`src/rtl/keypad_scan_ctrl.sv`:
```
// Scan controller for a 4x3 active-low matrix keypad: round-robin column drive,
// press/release debounce, one code per press, and a FWFT key-code FIFO for the host.
module keypad_scan_ctrl #(
    parameter int SCAN_DWELL = 4,
    parameter int DEBOUNCE   = 8,
    parameter int FIFO_DEPTH = 4
) (
    input  logic       clk,
    input  logic       reset,
    input  logic [3:0] r,
    output logic [2:0] c,
    output logic [3:0] key_data,
    output logic       key_valid,
    input  logic       key_ready,
    output logic       key_held,
    output logic       overflow,
    output logic       key_error
);

    localparam int DW_W  = (SCAN_DWELL > 1) ? $clog2(SCAN_DWELL) : 1;
    localparam int DB_W  = $clog2(DEBOUNCE + 1);
    localparam int PTR_W = $clog2(FIFO_DEPTH);
    localparam int CNT_W = PTR_W + 1;

    localparam logic [DW_W-1:0]  DWELL_LAST = DW_W'(SCAN_DWELL - 1);
    localparam logic [DW_W-1:0]  DW_ONE     = DW_W'(1);
    localparam logic [DB_W-1:0]  DB_TARGET  = DB_W'(DEBOUNCE);
    localparam logic [DB_W-1:0]  DB_ONE     = DB_W'(1);
    localparam logic [PTR_W-1:0] PTR_ONE    = PTR_W'(1);
    localparam logic [CNT_W-1:0] CNT_ONE    = CNT_W'(1);
    localparam logic [CNT_W-1:0] FIFO_FULL  = CNT_W'(FIFO_DEPTH);

    typedef enum logic [1:0] {
        ST_SCAN,
        ST_DEBOUNCE,
        ST_HELD
    } state_t;

    state_t            state_q;
    logic [2:0]        c_q;
    logic [DW_W-1:0]   dwell_q;
    logic [3:0]        pat_q;
    logic [DB_W-1:0]   stab_q;
    logic [DB_W-1:0]   rel_q;
    logic              push_q;
    logic [3:0]        push_code_q;
    logic              key_error_q;
    logic              key_held_q;

    logic [3:0]        mem_q [FIFO_DEPTH];
    logic [PTR_W-1:0]  wr_ptr_q;
    logic [PTR_W-1:0]  rd_ptr_q;
    logic [CNT_W-1:0]  count_q;
    logic              overflow_q;

    logic              idle_rows;
    logic              single_key;
    logic [2:0]        c_next;
    logic [DB_W-1:0]   stab_inc;
    logic              accept;
    logic [3:0]        code;
    logic              pop;
    logic              full;
    logic              do_push;

    assign idle_rows  = (r == 4'b1111);
    assign single_key = $onehot(~r);
    assign c_next     = {c_q[1:0], c_q[2]};

    // NOTE: every variable gets a default before any branch, so no path can infer a latch.
    always_comb begin
        stab_inc = (r == pat_q) ? stab_q + DB_ONE : DB_ONE;
        accept   = 1'b0;
        if (!idle_rows) begin
            if (state_q == ST_SCAN) begin
                accept = (dwell_q == DWELL_LAST) && (DEBOUNCE == 1);
            end else if (state_q == ST_DEBOUNCE) begin
                accept = (stab_inc >= DB_TARGET);
            end
        end
    end

    // Code table indexed by the driven column and the single low row.
    always_comb begin
        code = 4'd0;
        case ({c_q, r})
            7'b110_0111: code = 4'd3;
            7'b110_1011: code = 4'd6;
            7'b110_1101: code = 4'd9;
            7'b110_1110: code = 4'd11;
            7'b101_0111: code = 4'd2;
            7'b101_1011: code = 4'd5;
            7'b101_1101: code = 4'd8;
            7'b101_1110: code = 4'd0;
            7'b011_0111: code = 4'd1;
            7'b011_1011: code = 4'd4;
            7'b011_1101: code = 4'd7;
            7'b011_1110: code = 4'd10;
            default:     code = 4'd0;
        endcase
    end

    // NOTE: sequential state uses <= so every register updates from pre-edge values.
    always_ff @(posedge clk) begin
        if (reset) begin
            state_q     <= ST_SCAN;
            c_q         <= 3'b110;
            dwell_q     <= '0;
            pat_q       <= 4'b1111;
            stab_q      <= '0;
            rel_q       <= '0;
            push_q      <= 1'b0;
            push_code_q <= '0;
            key_error_q <= 1'b0;
            key_held_q  <= 1'b0;
        end else begin
            push_q      <= 1'b0;
            key_error_q <= 1'b0;
            if (accept) begin
                state_q    <= ST_HELD;
                key_held_q <= 1'b1;
                rel_q      <= '0;
                dwell_q    <= '0;
                if (single_key) begin
                    push_q      <= 1'b1;
                    push_code_q <= code;
                end else begin
                    key_error_q <= 1'b1;
                end
            end else begin
                case (state_q)
                    ST_SCAN: begin
                        if (dwell_q == DWELL_LAST) begin
                            dwell_q <= '0;
                            if (idle_rows) begin
                                c_q <= c_next;
                            end else begin
                                pat_q   <= r;
                                stab_q  <= DB_ONE;
                                state_q <= ST_DEBOUNCE;
                            end
                        end else begin
                            dwell_q <= dwell_q + DW_ONE;
                        end
                    end
                    ST_DEBOUNCE: begin
                        if (idle_rows) begin
                            state_q <= ST_SCAN;
                            c_q     <= c_next;
                            dwell_q <= '0;
                        end else begin
                            pat_q  <= r;
                            stab_q <= stab_inc;
                        end
                    end
                    ST_HELD: begin
                        if (!idle_rows) begin
                            rel_q <= '0;
                        end else if (rel_q + DB_ONE == DB_TARGET) begin
                            state_q    <= ST_SCAN;
                            c_q        <= c_next;
                            dwell_q    <= '0;
                            rel_q      <= '0;
                            key_held_q <= 1'b0;
                        end else begin
                            rel_q <= rel_q + DB_ONE;
                        end
                    end
                    default: state_q <= ST_SCAN;
                endcase
            end
        end
    end

    // A pop frees a slot in the same cycle, so a push into a full FIFO still lands.
    assign pop     = key_valid && key_ready;
    assign full    = (count_q == FIFO_FULL);
    assign do_push = push_q && (!full || pop);

    always_ff @(posedge clk) begin
        if (reset) begin
            wr_ptr_q   <= '0;
            rd_ptr_q   <= '0;
            count_q    <= '0;
            overflow_q <= 1'b0;
        end else begin
            overflow_q <= push_q && full && !pop;
            if (do_push) wr_ptr_q <= wr_ptr_q + PTR_ONE;
            if (pop)     rd_ptr_q <= rd_ptr_q + PTR_ONE;
            case ({do_push, pop})
                2'b10:   count_q <= count_q + CNT_ONE;
                2'b01:   count_q <= count_q - CNT_ONE;
                default: count_q <= count_q;
            endcase
        end
    end

    // NOTE: storage is deliberately not reset; the count alone decides what is valid.
    always_ff @(posedge clk) begin
        if (do_push) mem_q[wr_ptr_q] <= push_code_q;
    end

    assign c         = c_q;
    assign key_valid = (count_q != '0);
    assign key_data  = key_valid ? mem_q[rd_ptr_q] : 4'd0;
    assign key_held  = key_held_q;
    assign overflow  = overflow_q;
    assign key_error = key_error_q;

endmodule

```
`config.mk`:
```
export PLATFORM = ihp-sg13g2
export DESIGN_NAME = keypad_scan_ctrl
export DESIGN_NICKNAME = d
export VERILOG_FILES = /design/src/rtl/keypad_scan_ctrl.sv
export SDC_FILE = /design/constraint.sdc
export NUM_CORES = 1
export LEC_CHECK = 0
export BUFFER_PORTS_ARGS = -buffer_cell sg13g2_buf_2
export CAP_MARGIN = 20
export CORE_MARGIN = 22
export CORE_UTILIZATION = 35
export DETAILED_ROUTE_END_ITERATION = 12
export PLACE_DENSITY = 0.51
export SYNTH_ARGS = -nofsm -noshare
export SYNTH_HDL_FRONTEND = slang
export SYNTH_SLANG_ARGS = --single-unit
```
`constraint.sdc`:
```
create_clock -name clk -period 3.3 [get_ports clk]
set_input_delay 0 -clock clk [delete_from_list [all_inputs] [get_ports clk]]
set_output_delay 0 -clock clk [all_outputs]
set_load 0.01 [all_outputs]
```
## Word-level counts from Yosys, hierarchy flattened

Memories as Yosys holds them, arrays and structs flattened. A register that Yosys moved wholly into a read port is not among the register bits.
Index checks and enable logic that the tools add are counted.

| cells by class | value |
|---|---|
| mux-type cells | 40 |
| magnitude comparators | 1 |
| eq/ne operators | 32 |
| bitwise operators | 2 |
| reductions and logical operators | 25 |
| $add $sub $neg | 10 |

Operators by type and width:

| kind | count |
|---|---|
| 7-bit == test (second input constant) | 7 |
| 4-bit one-hot mux with 11 select lines | 1 |
| 4-bit two-way mux | 9 |
| 7-bit by 6-bit == test with 1-bit output (second input constant) | 4 |
| 5-bit AND reduction | 4 |
| 2-bit two-way mux | 9 |
| 4-bit one-hot mux with 2 select lines | 2 |
| 3-bit two-way mux | 4 |
| 3-bit inequality test (second input constant) | 4 |
| 2-bit one-hot mux with 3 select lines | 2 |
| 1-bit two-way mux | 11 |
| 2-bit inequality test (second input constant) | 5 |
| 2-bit nonzero test | 5 |
| 3-bit one-hot mux with 3 select lines | 1 |
| 4-bit by 1-bit adder with 4-bit output (second input constant) | 2 |
| 4-bit == test (second input constant) | 2 |
| 2-bit by 1-bit adder with 2-bit output (second input constant) | 3 |
| 2-bit == test (second input constant) | 3 |
| 3-bit one-hot mux with 2 select lines | 1 |
| 3-bit AND reduction | 2 |
| 3-bit nonzero test | 2 |
| 1-bit by 1-bit adder with 2-bit output | 2 |
| 2-bit by 1-bit == test with 1-bit output (second input constant) | 2 |
| 4-bit == test | 1 |
| other kinds (17) | 22 |

| storage, ports and cells | value |
|---|---|
| register bits | 34 |
| memories kept | 1 |
| bits in writable memories | 16 |

Memory list:

| memory | depth | bits a word | rd ports | clocked after Yosys merged registers in | wr ports | RTL line | text |
|---|---|---|---|---|---|---|---|
| mem_q | 4 | 4 | 1 | 1 | 1 | 50 | `logic [3:0] mem_q [FIFO_DEPTH];` |

## Logic depth before layout (Yosys ltp)

Gate-level depths: netlist of run 1.

| depth | value |
|---|---|
| depth after elaboration | 8 |
| gate-level depth with buffers | 7 |

## Least setup slack after synthesis of run 1

Ideal clock, no wire load.

| timing path | value |
|---|---|
| path kind | reg-to-reg |
| start point | reg pat_q[2] |
| end point | reg push_code_q[0] |
| required time | 3174 ps |
| library setup time | 126 ps |
| period minus slack after synthesis | 1062 ps |
| buffers on the path | 1 |
| arrival | 936 ps |
| stages on the path, launching flop included | 7 |
| slack | 2238 ps |
| path through | dfrbpq_1 -> xnor2_1 -> nand3_1 -> or4_1 -> buf_4 -> nor4_2 -> nor3_1 |

| between the ends | value |
|---|---|
| cells in the longest elaborated chain, start to end | 7 |

Ends and longest elaborated chain:

| what | RTL line | text |
|---|---|---|
| from (decl) | 42 | `logic [3:0] pat_q;` |
| from (signal assigned) | 138 | `pat_q <= r;` |
| from (signal assigned) | 152 | `pat_q <= r;` |
| 4-bit == test | 72 | `stab_inc = (r == pat_q) ? stab_q + DB_ONE : DB_ONE;` |
| 4-bit two-way mux | 72 |  |
| 4-bit >= comparator | 78 | `accept = (stab_inc >= DB_TARGET);` |
| 1-bit two-way mux | 77 | `end else if (state_q == ST_DEBOUNCE) begin` |
| 1-bit two-way mux | 75 | `if (state_q == ST_SCAN) begin` |
| 1-bit two-way mux | 74 | `if (!idle_rows) begin` |
| 2-bit AND reduction (no line) | n/a |  |
| to (signal assigned) | 126 | `push_code_q <= code;` |
| to (decl) | 46 | `logic [3:0] push_code_q;` |

No other way between the ends.
A chain may end at the register's enable or synchronous reset.

## Worst setup path after layout of run 1

| timing path | value |
|---|---|
| start point | reg count_q[1] |
| end point | mem mem_q[0][3] |

| between the ends | value |
|---|---|
| cells in the longest elaborated chain, start to end | 6 |
| elaborated cells between the ends (all ways) | 8 |

Ends and longest elaborated chain:

| what | RTL line | text |
|---|---|---|
| from (decl) | 53 | `logic [CNT_W-1:0] count_q;` |
| from (signal assigned) | 191 | `2'b10: count_q <= count_q + CNT_ONE;` |
| from (signal assigned) | 192 | `2'b01: count_q <= count_q - CNT_ONE;` |
| from (signal assigned) | 193 | `default: count_q <= count_q;` |
| 3-bit == test or 3-bit nonzero test (tied branches) | 177, 204 |  |
| 1-bit logical NOT or 1-bit logical AND (tied branches) | 178, 176 |  |
| 1-bit logical OR * | 178 | `assign do_push = push_q && (!full \|\| pop);` |
| 1-bit logical AND * | 178 |  |
| 1-bit two-way mux * | 200 | `if (do_push) mem_q[wr_ptr_q] <= push_code_q;` |
| 1-bit two-way mux (not written as such) * | 200 |  |
| to (decl) | 50 |  |

Every way passes the cells marked *; elsewhere a longest branch is shown, timed or not.

==> results.sh, run 1 <==
export IMPL_vias=2102
export IMPL_initial_core_util_pct=36.0
export IMPL_place_congestion=0.467
export IMPL_fin_crit_ps=1320
export IMPL_taps=0
export IMPL_grt_overflow=0
export IMPL_cts_resized_gates=0
export IMPL_synth_comb_area_leader="simple AND/OR/NAND/NOR gates"
export IMPL_crit_path_start_kind="flip-flop"
export IMPL_yosysWarnings=1
export IMPL_fin_skew_ps=9.88
export IMPL_finalSetupViolCount=0
export IMPL_seqCellArea_um2=2550
export IMPL_synth_top_area_share_pct=50.3
export IMPL_die_area_um2=27000
export IMPL_metal2_length_um=4400
export IMPL_dr_wl_metal4_um=83
export IMPL_yosysSeqAreaShare_pct=50.3
export IMPL_n_antenna_cell=0
export IMPL_core_um2=14100
export IMPL_ys_types=35
export IMPL_cts_tree="done"
export IMPL_worstReg2RegEnd="mem_q[0][3]"
export IMPL_via_per_inst=5.79
export IMPL_std_cell_rows=31
export IMPL_cts_made_buffers=9
export IMPL_multi_input_area_um2=2320
export IMPL_yosys_top_cells_area="dfrbpq_1, mux2_1, a21oi_1"
export IMPL_hold_path_class="input pin to flip-flop"
export IMPL_required_ps=3420
export IMPL_critPathKind="flip-flop to flip-flop"
export IMPL_synth_compound_area_share_pct=8.20
export IMPL_cp_arrival_ps=1440
export IMPL_fmax_mhz=758
export IMPL_fillCellCount=895
export IMPL_tns_ps=0
export IMPL_synth_largest_area_cell="dfrbpq_1"
export IMPL_ff2ff_setup_slack_ps=1980
export IMPL_first_iter_violations=94
export IMPL_grt_max_degree=9
export IMPL_r2r_start="count_q[1]"
export IMPL_synth_common_cells="dfrbpq_1, nor2_1, a21oi_1, mux2_1, o21ai_1"
export IMPL_finalHoldViolations=0
export IMPL_finalCritPeriodShare_pct=40.0
export IMPL_status="complete, no violations"
export IMPL_synth_xor_area_share_pct=4.01
export IMPL_crit_start="count_q[1]"
export IMPL_fin_nets=368
export IMPL_clock_sinks=52
export IMPL_layout_setup_ws_ps=1980
export IMPL_synth_most_common_cell="dfrbpq_1"
export IMPL_yosys_area_share_simple_pct=23.0
export IMPL_power_density_nw_per_um2=203
export IMPL_cts_buffer_depth=2
export IMPL_grt_pass1_wl_um=13200
export IMPL_slew_viol_final=0
export IMPL_cellLeakagePower_nw=535
export IMPL_drive_gt1_share_pct=8.54
export IMPL_die_w_um=164
export IMPL_clk_latency_ps=240
export IMPL_cap_violations=0
export IMPL_cts_setup_buffers=0
export IMPL_r2r_cells=6
export IMPL_first_global_vias=2195
export IMPL_critPathMaxFanout=8
export IMPL_drv_fanout=0
export IMPL_track_usage_pct=4.35
export IMPL_syn2layout_area_growth_pct=12.5
export IMPL_syn_inst=284
export IMPL_tightest_slew_ps=387
export IMPL_antenna_found_initial=0
export IMPL_dp_cells=350
export IMPL_critPathCapture="mem_q[0][3]"
export IMPL_postRouteWirelength_um=8060
export IMPL_finalHoldWorstSlack_ps=54.1
export IMPL_port_buffers=17
export IMPL_cts_hold_buf=0
export IMPL_ys_flop_type="dfrbpq_1"
export IMPL_final_cells=363
export IMPL_drc=0
export IMPL_synth_seq_cells=52
export IMPL_cp_end_kind="flip-flop"
export IMPL_synthMuxAreaShare_pct=10.5
export IMPL_relSlewSlack_pct=84.6
export IMPL_ios=18
export IMPL_peakVddDrop_uv=1220
export IMPL_clkTransAtPathRegs_ps=60
export IMPL_pre_cts_ws_ps=1960
export IMPL_syn_area_um2=5070
export IMPL_htree_levels=3
export IMPL_die_h_um=164
export IMPL_cts_root_buf="buf_4"
export IMPL_dp_hpwl_um=5980
export IMPL_first_pass_iters=4
export IMPL_avgRoutedWirePerCell_um=22.2
export IMPL_syn_area_per_cell_um2=17.8
export IMPL_metal3WireLength_um=3580
export IMPL_rsz0062_at_grt="false"
export IMPL_postRouteAntennaNets=0
## critical path: stages (launching register included)
cell and delay (ps):
dfrbpq_1 190, buf_1 160, nor2_1 80, nand3b_1 100
nand2_1 100, nor3_1 330, mux2_1 240
## per-layer routing
metal | GRT usage, % | part of all wire (%) | vias up
Metal1 | - | - | 1152
Metal4 | 0 | 1.0 | 0
Metal2 | 10.9 | 55 | 931
Metal5 | 0 | 0 | -
Metal3 | 6.93 | 44 | 19
## worst min path at each step
stage	start	end	depth (start not counted)
after floorplan	key_ready	overflow	2
after global placement	overflow	overflow	1
after detailed placement	key_error	key_error	1
after CTS	key_ready	overflow	3
final	r[1]	pat_q[1]	3
after global routing	r[1]	pat_q[1]	3
## where the power goes
part	switching, W	internal [W]
Combinational	0.0000348	0.0000206
Clock	0.000143	0.000104
Sequential	0.00000409	0.000848
## cell type report
| cell class | count | share of cell area, % |
|---|---|---|
| clock buffer | 9 | 2.29 |
| clock inverter | 4 | 0.382 |
| inverter | 11 | 1.05 |
| multi-input combinational | 205 | 40.6 |
| sequential | 52 | 44.7 |
| tie | 52 | 6.62 |
| timing repair buffer | 30 | 4.36 |
## kinds of logic after synthesis
family	Yosys count
and+or+nand+nor	122
DFF	52
AOI/OAI and AO/OA	44
buffers and inverters	26
muxes	25
xor gates and xnor gates	14
other	1
## state kept, by name, indices dropped and copies added, names as in the netlist, 2 cells and up, named ones only
signal / cells
mem_q: 16
pat_q: 4
push_code_q: 4
rel_q: 4
stab_q: 4
c: 3
count_q: 3
dwell_q: 2
rd_ptr_q: 2
state_q: 2
wr_ptr_q: 2
## cells in the final DEF, fill, tap and decap left out, drive strengths merged, types with 4 or more instances in the layout
cell,count
nand2,11
mux4,4
tiehi,52
nand3b,4
nor2,24
or2,8
xnor2,7
mux2,21
nor4,6
inv,15
dfrbpq,52
nor2b,15
nor3,16
nand3,8
o21ai,19
and2,4
buf,39
xor2,7
nand2b,6
nand4,10
a21oi,21
## stage by stage
step	total power (W)	utilization, %	cell area [µm²]
after CTS	0.00117	40.5	5700
after global placement	0.000920	39.5	5550
final	0.00116	40.5	5700
after floorplan	0.000907	-	5440
after detailed placement	0.000920	39.5	5550
after global routing	0.00120	40.5	5700
Note: power is estimated with default switching activity, not from simulation.
==> inputs of run 2 (changes only) <==
--- a/config.mk
+++ b/config.mk
@@ -5,6 +5,7 @@
 export SDC_FILE = /design/constraint.sdc
 export NUM_CORES = 1
 export LEC_CHECK = 0
+export ABC_AREA = 1
 export BUFFER_PORTS_ARGS = -buffer_cell sg13g2_buf_2
 export CAP_MARGIN = 20
 export CORE_MARGIN = 22
==> constraint.sdc (replaced) <==
create_clock -name clk -period 1.3 [get_ports clk]
set_input_delay 0 -clock clk [delete_from_list [all_inputs] [get_ports clk]]
set_output_delay 0 -clock clk [all_outputs]
set_load 0.01 [all_outputs]
==> run 2 against run 1 <==
  * Clock-buffer cell count did not move
  * Final cell count up 19%
  * Routed wire length shrank 1.4%
  * Sequential power rose to 2.6 times the previous value
  * Utilization increased by 0.85 points
  * Critical endpoint is now pat_q[1]
  * Largest power group unchanged
  * Highest routed layer unchanged
==> results.sh, run 2 <==
export IMPL_status="complete, no violations"
export IMPL_critPathTopFamily="simple AND/OR/NAND/NOR gates"
export IMPL_cp_arrival_ps=1270
export IMPL_syn_inst=341
export IMPL_crit_chain="nor2_1 > o21ai_1 > inv_1 > nor3_2 > nand2_2 > buf_1 > nand2_1 > nand3_1"
export IMPL_yosysWarnings=1
export IMPL_synth_most_common_cell="nand2_1"
export IMPL_utilization_pct=41.4
export IMPL_cts_buffer_depth=2
export IMPL_antenna_found_initial=0
export IMPL_avgRoutedWirePerCell_um=18.4
export IMPL_synth_largest_area_cell="dfrbpq_1"
export IMPL_tightest_slew_ps=285
export IMPL_fin_nets=436
export IMPL_ios=18
export IMPL_fmax_mhz=864
export IMPL_ys_flop_type="dfrbpq_1"
export IMPL_core_um2=13900
export IMPL_worst_path_max_delay_cell="dfrbpq_1"
export IMPL_drive_gt1_share_pct=13.2
export IMPL_p_sw_w=0.000480
export IMPL_track_usage_pct=4.39
export IMPL_grt_pass1_wl_um=13200
export IMPL_die_w_um=163
export IMPL_pre_cts_ws_ps=117
export IMPL_std_cell_rows=31
export IMPL_drv_fanout=0
export IMPL_first_global_vias=2346
export IMPL_fin_area_um2=5770
export IMPL_power_w=0.00299
export IMPL_postRouteAntennaNets=0
export IMPL_initial_core_util_pct=35.7
export IMPL_first_pass_iters=4
export IMPL_cap_violations=0
export IMPL_port_buffers=17
export IMPL_synth_seq_cells=52
export IMPL_clock_sinks=52
export IMPL_vias=2244
export IMPL_grt_max_degree=9
export IMPL_fillCellCount=895
export IMPL_p_clk_share_pct=20.7
export IMPL_syn_area_um2=4980
export IMPL_clkTransAtPathRegs_ps=50
export IMPL_mostFrequentLayoutCells="nand2_1, dfrbpq_1, tiehi, inv_1, o21ai_1"
export IMPL_via_per_inst=5.21
export IMPL_final_common_cell="nand2_1"
export IMPL_tns_ps=0
export IMPL_fin_crit_ps=1160
export IMPL_clk_latency_ps=240
export IMPL_path_buf_inv=2
export IMPL_critPathMaxFanout=6
export IMPL_crit_path_max_incr_delay_ps=240
export IMPL_syn2layout_area_growth_pct=16.0
export IMPL_required_ps=1420
export IMPL_multi_input_area_um2=2140
export IMPL_slew_viol_final=0
export IMPL_critPathKind="flip-flop to flip-flop"
export IMPL_peakVddDrop_uv=7570
export IMPL_layout_setup_ws_ps=143
export IMPL_switching_share_pct=16.0
export IMPL_seqCellArea_um2=2550
export IMPL_taps=0
export IMPL_place_congestion=0.471
export IMPL_crit_path_start_kind="flip-flop"
export IMPL_cts_root_buf="buf_4"
export IMPL_top_register="mem_q"
export IMPL_postRouteWirelength_um=7950
export IMPL_die_area_um2=26600
export IMPL_cellLeakagePower_nw=528
export IMPL_n_antenna_cell=0
export IMPL_htree_levels=3
export IMPL_synth_top_area_share_pct=51.2
export IMPL_grt_overflow=0
export IMPL_power_density_nw_per_um2=518
export IMPL_seq_power_share_pct=73.3
export IMPL_relSlewSlack_pct=88.6
export IMPL_p_comb_share_pct=5.9
export IMPL_fin_skew_ps=5.54
export IMPL_post_dp_cell_area_um2=5520
export IMPL_hold_path_class="input pin to flip-flop"
export IMPL_rsz0062_at_grt="false"
export IMPL_cts_made_buffers=9
export IMPL_ys_types=27
export IMPL_finalHoldViolations=0
export IMPL_cts_tree="done"
export IMPL_dp_hpwl_um=6050
export IMPL_first_iter_violations=71
export IMPL_cp_end_kind="flip-flop"
export IMPL_finalSetupViolCount=0
export IMPL_power_internal_w=0.00251
export IMPL_syn_area_per_cell_um2=14.6
export IMPL_yosys_top_cells_area="dfrbpq_1, nand2_1, o21ai_1"
export IMPL_largest_reg_flops=16
export IMPL_die_h_um=163
export IMPL_finalCritPeriodShare_pct=89.0
export IMPL_yosysSeqAreaShare_pct=51.2
export IMPL_drc=0
export IMPL_synth_common_cells="nand2_1, dfrbpq_1, inv_1, o21ai_1, a21oi_1"
-- run 2: cell count changes after synthesis, moves of 10 or more --
| cell | previous run | this run |
|---|---|---|
| nand2_1 | 10 | 68 |
| nand3_1 | 8 | 22 |
| nand2_2 | 1 | 11 |
| o21ai_1 | 19 | 30 |
| mux2_1 | 21 | 0 |
| inv_1 | 11 | 36 |
-- run 2: worst reg2reg max path, stage by stage, from the launching register on --
cell and delay, ps:
dfrbpq_1 240, nor2_1 100, o21ai_1 80, inv_1 90, nor3_2 130, nand2_2 140, buf_1 130, nand2_1 50
nand3_1 90
-- run 2: layer usage --
layer	GRT usage [%]	wire length, µm
Metal5	0	0
Metal4	0.0520	61
Metal3	6.95	3370
Metal2	11.0	4520
-- run 2: repair_timing --
action	CTS	global route
hold buffers	5	0
gates resized for setup	0	1
hold endpoints to repair	7	0
setup buffers	0	1
setup endpoints to repair	0	5
-- run 2: final cells by class --
cell class	count	area share [%]
tie cells	52	6.54
repair buffers	31	5.34
clock inverters	4	0.377
multi-input cells	241	37.1
flip-flops and latches	52	44.1
inverters	42	4.27
clock buffers	9	2.26
-- run 2: power groups by stage --
stage / Combinational [W] / Clock [W] / Sequential (W)
3_5_place_dp: 0.000168 / 0 / 0.00223
5_1_grt: 0.000204 / 0.000710 / 0.00219
6_report: 0.000178 / 0.000619 / 0.00219
4_1_cts: 0.000179 / 0.000666 / 0.00219
2_1_floorplan: 0.000125 / 0 / 0.00222
3_3_place_gp: 0.000169 / 0 / 0.00222
-- run 2: per-stage QoR --
| step | cells | hold slack (ps) |
|---|---|---|
| detailed placement | 412 | 133 |
| finish | 431 | 15.5 |
| CTS | 430 | 6.03 |
| global placement | 412 | 131 |
| global route | 431 | 8.84 |
| floorplan | 392 | 117 |
-- run 2: final timing paths --
| check | slack [ps] | startpoint | cells after the start | end |
|---|---|---|---|---|
| max reg2reg | 140 | state_q[1] | 8 | pat_q[1] |
| max | 140 | state_q[1] | 8 | pat_q[1] |
| min | 20 | r[3] | 3 | pat_q[3] |
| min reg2reg | 290 | mem_q[1][2] | 2 | mem_q[1][2] |
-- run 2: cells by family (layout without fill, tap and decap cells) --
kind of cell	Yosys count	count (layout)	share of synthesized area, %
xor gates and xnor gates	5	5	1.46
buffers and inverters	47	86	5.69
other	1	52	0.146
AOI/OAI and AO/OA	60	60	11.1
and+or+nand+nor	176	176	30.4
DFF	52	52	51.2
==> inputs of run 3 (changes only) <==
--- a/config.mk
+++ b/config.mk
@@ -11,7 +11,7 @@
 export CORE_MARGIN = 22
 export CORE_UTILIZATION = 35
 export DETAILED_ROUTE_END_ITERATION = 12
-export PLACE_DENSITY = 0.51
+export PLACE_DENSITY = 0.63
 export SYNTH_ARGS = -nofsm -noshare
 export SYNTH_HDL_FRONTEND = slang
 export SYNTH_SLANG_ARGS = --single-unit
==> run 3 against run 2 <==
  * Worst setup slack worse by 0.94 ps
  * Clock power is 2% lower
  * Hold slack better by 270 ps
  * Highest routed layer unchanged
==> results.sh, run 3 (synthesis gave the netlist of run 2 again) <==
export IMPL_top_register="mem_q"
export IMPL_cts_made_buffers=9
export IMPL_taps=0
export IMPL_grt_overflow=0
export IMPL_via_per_inst=5.17
export IMPL_cts_tree="done"
export IMPL_fin_crit_ps=1160
export IMPL_rsz0062_at_grt="false"
export IMPL_first_pass_iters=4
export IMPL_power_internal_w=0.00251
export IMPL_cap_violations=0
export IMPL_tns_ps=0
export IMPL_fin_nets=437
export IMPL_drv_fanout=0
export IMPL_largest_reg_flops=16
export IMPL_die_w_um=163
export IMPL_required_ps=1420
export IMPL_min_to="mem_q[1][3]"
export IMPL_cp_common_cell="nand2_1"
export IMPL_cts_resized_gates=0
export IMPL_first_global_vias=2338
export IMPL_worstReg2RegEnd="push_code_q[3]"
export IMPL_crit_path_max_incr_delay_ps=360
export IMPL_drc=0
export IMPL_cp_end_kind="flip-flop"
export IMPL_hold_path_startpoint="mem_q[1][3]"
export IMPL_switching_share_pct=15.8
export IMPL_seq_power_share_pct=73.5
export IMPL_port_buffers=17
export IMPL_clock_sinks=52
export IMPL_cts_buffer_depth=2
export IMPL_p_clk_share_pct=20.4
export IMPL_hold_depth=2
export IMPL_dp_hpwl_um=5920
export IMPL_finalCritPeriodShare_pct=89.1
export IMPL_antenna_found_initial=0
export IMPL_cts_hold_buf=6
export IMPL_status="complete, no violations"
export IMPL_n_antenna_cell=0
export IMPL_tightest_slew_ps=276
export IMPL_mostFrequentLayoutCells="nand2_1, dfrbpq_1, tiehi, inv_1, o21ai_1"
export IMPL_cts_root_buf="buf_4"
export IMPL_critPathMaxFanout=7
export IMPL_syn2layout_area_growth_pct=16.2
export IMPL_finalSetupViolCount=0
export IMPL_track_usage_pct=4.18
export IMPL_die_h_um=163
export IMPL_crit_path_start_kind="input pin"
export IMPL_cts_setup_buffers=0
export IMPL_relSlewSlack_pct=89.0
export IMPL_grt_pass1_wl_um=12700
export IMPL_clkTransAtPathRegs_ps=50
export IMPL_core_um2=13900
export IMPL_final_common_cell="nand2_1"
export IMPL_initial_core_util_pct=35.7
export IMPL_peakVddDrop_uv=5650
export IMPL_fmax_mhz=864
export IMPL_ff2ff_setup_slack_ps=140
export IMPL_hold_path_class="flip-flop to flip-flop"
export IMPL_postRouteAntennaNets=0
export IMPL_cellLeakagePower_nw=522
export IMPL_r2r_start="state_q[1]"
export IMPL_ios=18
export IMPL_r2r_cells=9
export IMPL_cp_arrival_ps=1280
export IMPL_std_cell_rows=31
export IMPL_fillCellCount=919
export IMPL_fin_skew_ps=4.30
export IMPL_first_iter_violations=87
export IMPL_place_congestion=0.474
export IMPL_postRouteWirelength_um=7610
export IMPL_finalHoldViolations=0
export IMPL_p_sw_w=0.000470
export IMPL_p_comb_share_pct=6.1
export IMPL_critPathKind="input pin to flip-flop"
export IMPL_grt_max_degree=9
export IMPL_htree_levels=3
export IMPL_crit_chain="dlygate4sd3_1 > buf_2 > nand2b_1 > nand2_1 > nor2_1 > nor2b_2 > nand4_1 > nand2_1 > nand2_1 > nor2b_1"
export IMPL_power_density_nw_per_um2=516
export IMPL_slew_viol_final=0
export IMPL_drive_gt1_share_pct=12.7
export IMPL_finalHoldWorstSlack_ps=288
export IMPL_vias=2233
export IMPL_clk_latency_ps=240
export IMPL_worst_path_max_delay_cell="dlygate4sd3_1"
export IMPL_avgRoutedWirePerCell_um=17.6
export IMPL_die_area_um2=26600
-- run 3: final cells by class --
class,instances,area (µm²),share of cell area (%)
tie,52,377,6.53
multi-input combinational,241,2140,37.0
timing repair buffer,32,318,5.49
clock inverter,4,21.8,0.377
clock buffer,9,131,2.26
sequential,52,2550,44.1
inverter,42,247,4.27
-- run 3: through the flow --
step | power (W) | setup WS [ps] | instances | cell area (µm²) | util, %
3_3_place_gp | 0.00239 | 180 | 413 | 5530 | 39.6
5_1_grt | 0.00310 | 16.1 | 432 | 5780 | 41.4
6_report | 0.00298 | 142 | 432 | 5780 | 41.4
2_1_floorplan | 0.00235 | 321 | 392 | 5350 | -
4_1_cts | 0.00301 | 129 | 432 | 5780 | 41.4
3_5_place_dp | 0.00239 | 145 | 413 | 5530 | 39.6
-- run 3: worst max-delay path by stage --
stage / from / to / slack [ps] / cells past startpoint
CTS: state_q[1] / push_code_q[3] / 130 / 9
global route: state_q[1] / push_code_q[3] / 20 / 9
global placement: state_q[1] / push_code_q[3] / 180 / 9
finish: r[3] / push_code_q[3] / 140 / 10
detailed placement: state_q[1] / push_code_q[3] / 150 / 9
floorplan: count_q[0] / count_q[2] / 320 / 9
-- run 3: worst max-delay path: cells and delay by family --
family        cells  cell delay (ps)
simple gates      8              810
buf+inv           2              460
-- run 3: metal layers --
metal,track usage [%],routed length (µm),vias to the layer above
Metal5,0,0,-
Metal4,0,60,0
Metal3,7.33,3500,20
Metal2,9.65,4050,950
Metal1,-,-,1263
-- run 3: power by group through the flow --
| stage | Sequential, W | Clock, W | Combinational (W) |
|---|---|---|---|
| finish | 0.00219 | 0.000609 | 0.000182 |
| global placement | 0.00222 | 0 | 0.000165 |
| CTS | 0.00219 | 0.000638 | 0.000181 |
| detailed placement | 0.00222 | 0 | 0.000170 |
| floorplan | 0.00222 | 0 | 0.000125 |
| global route | 0.00219 | 0.000700 | 0.000206 |
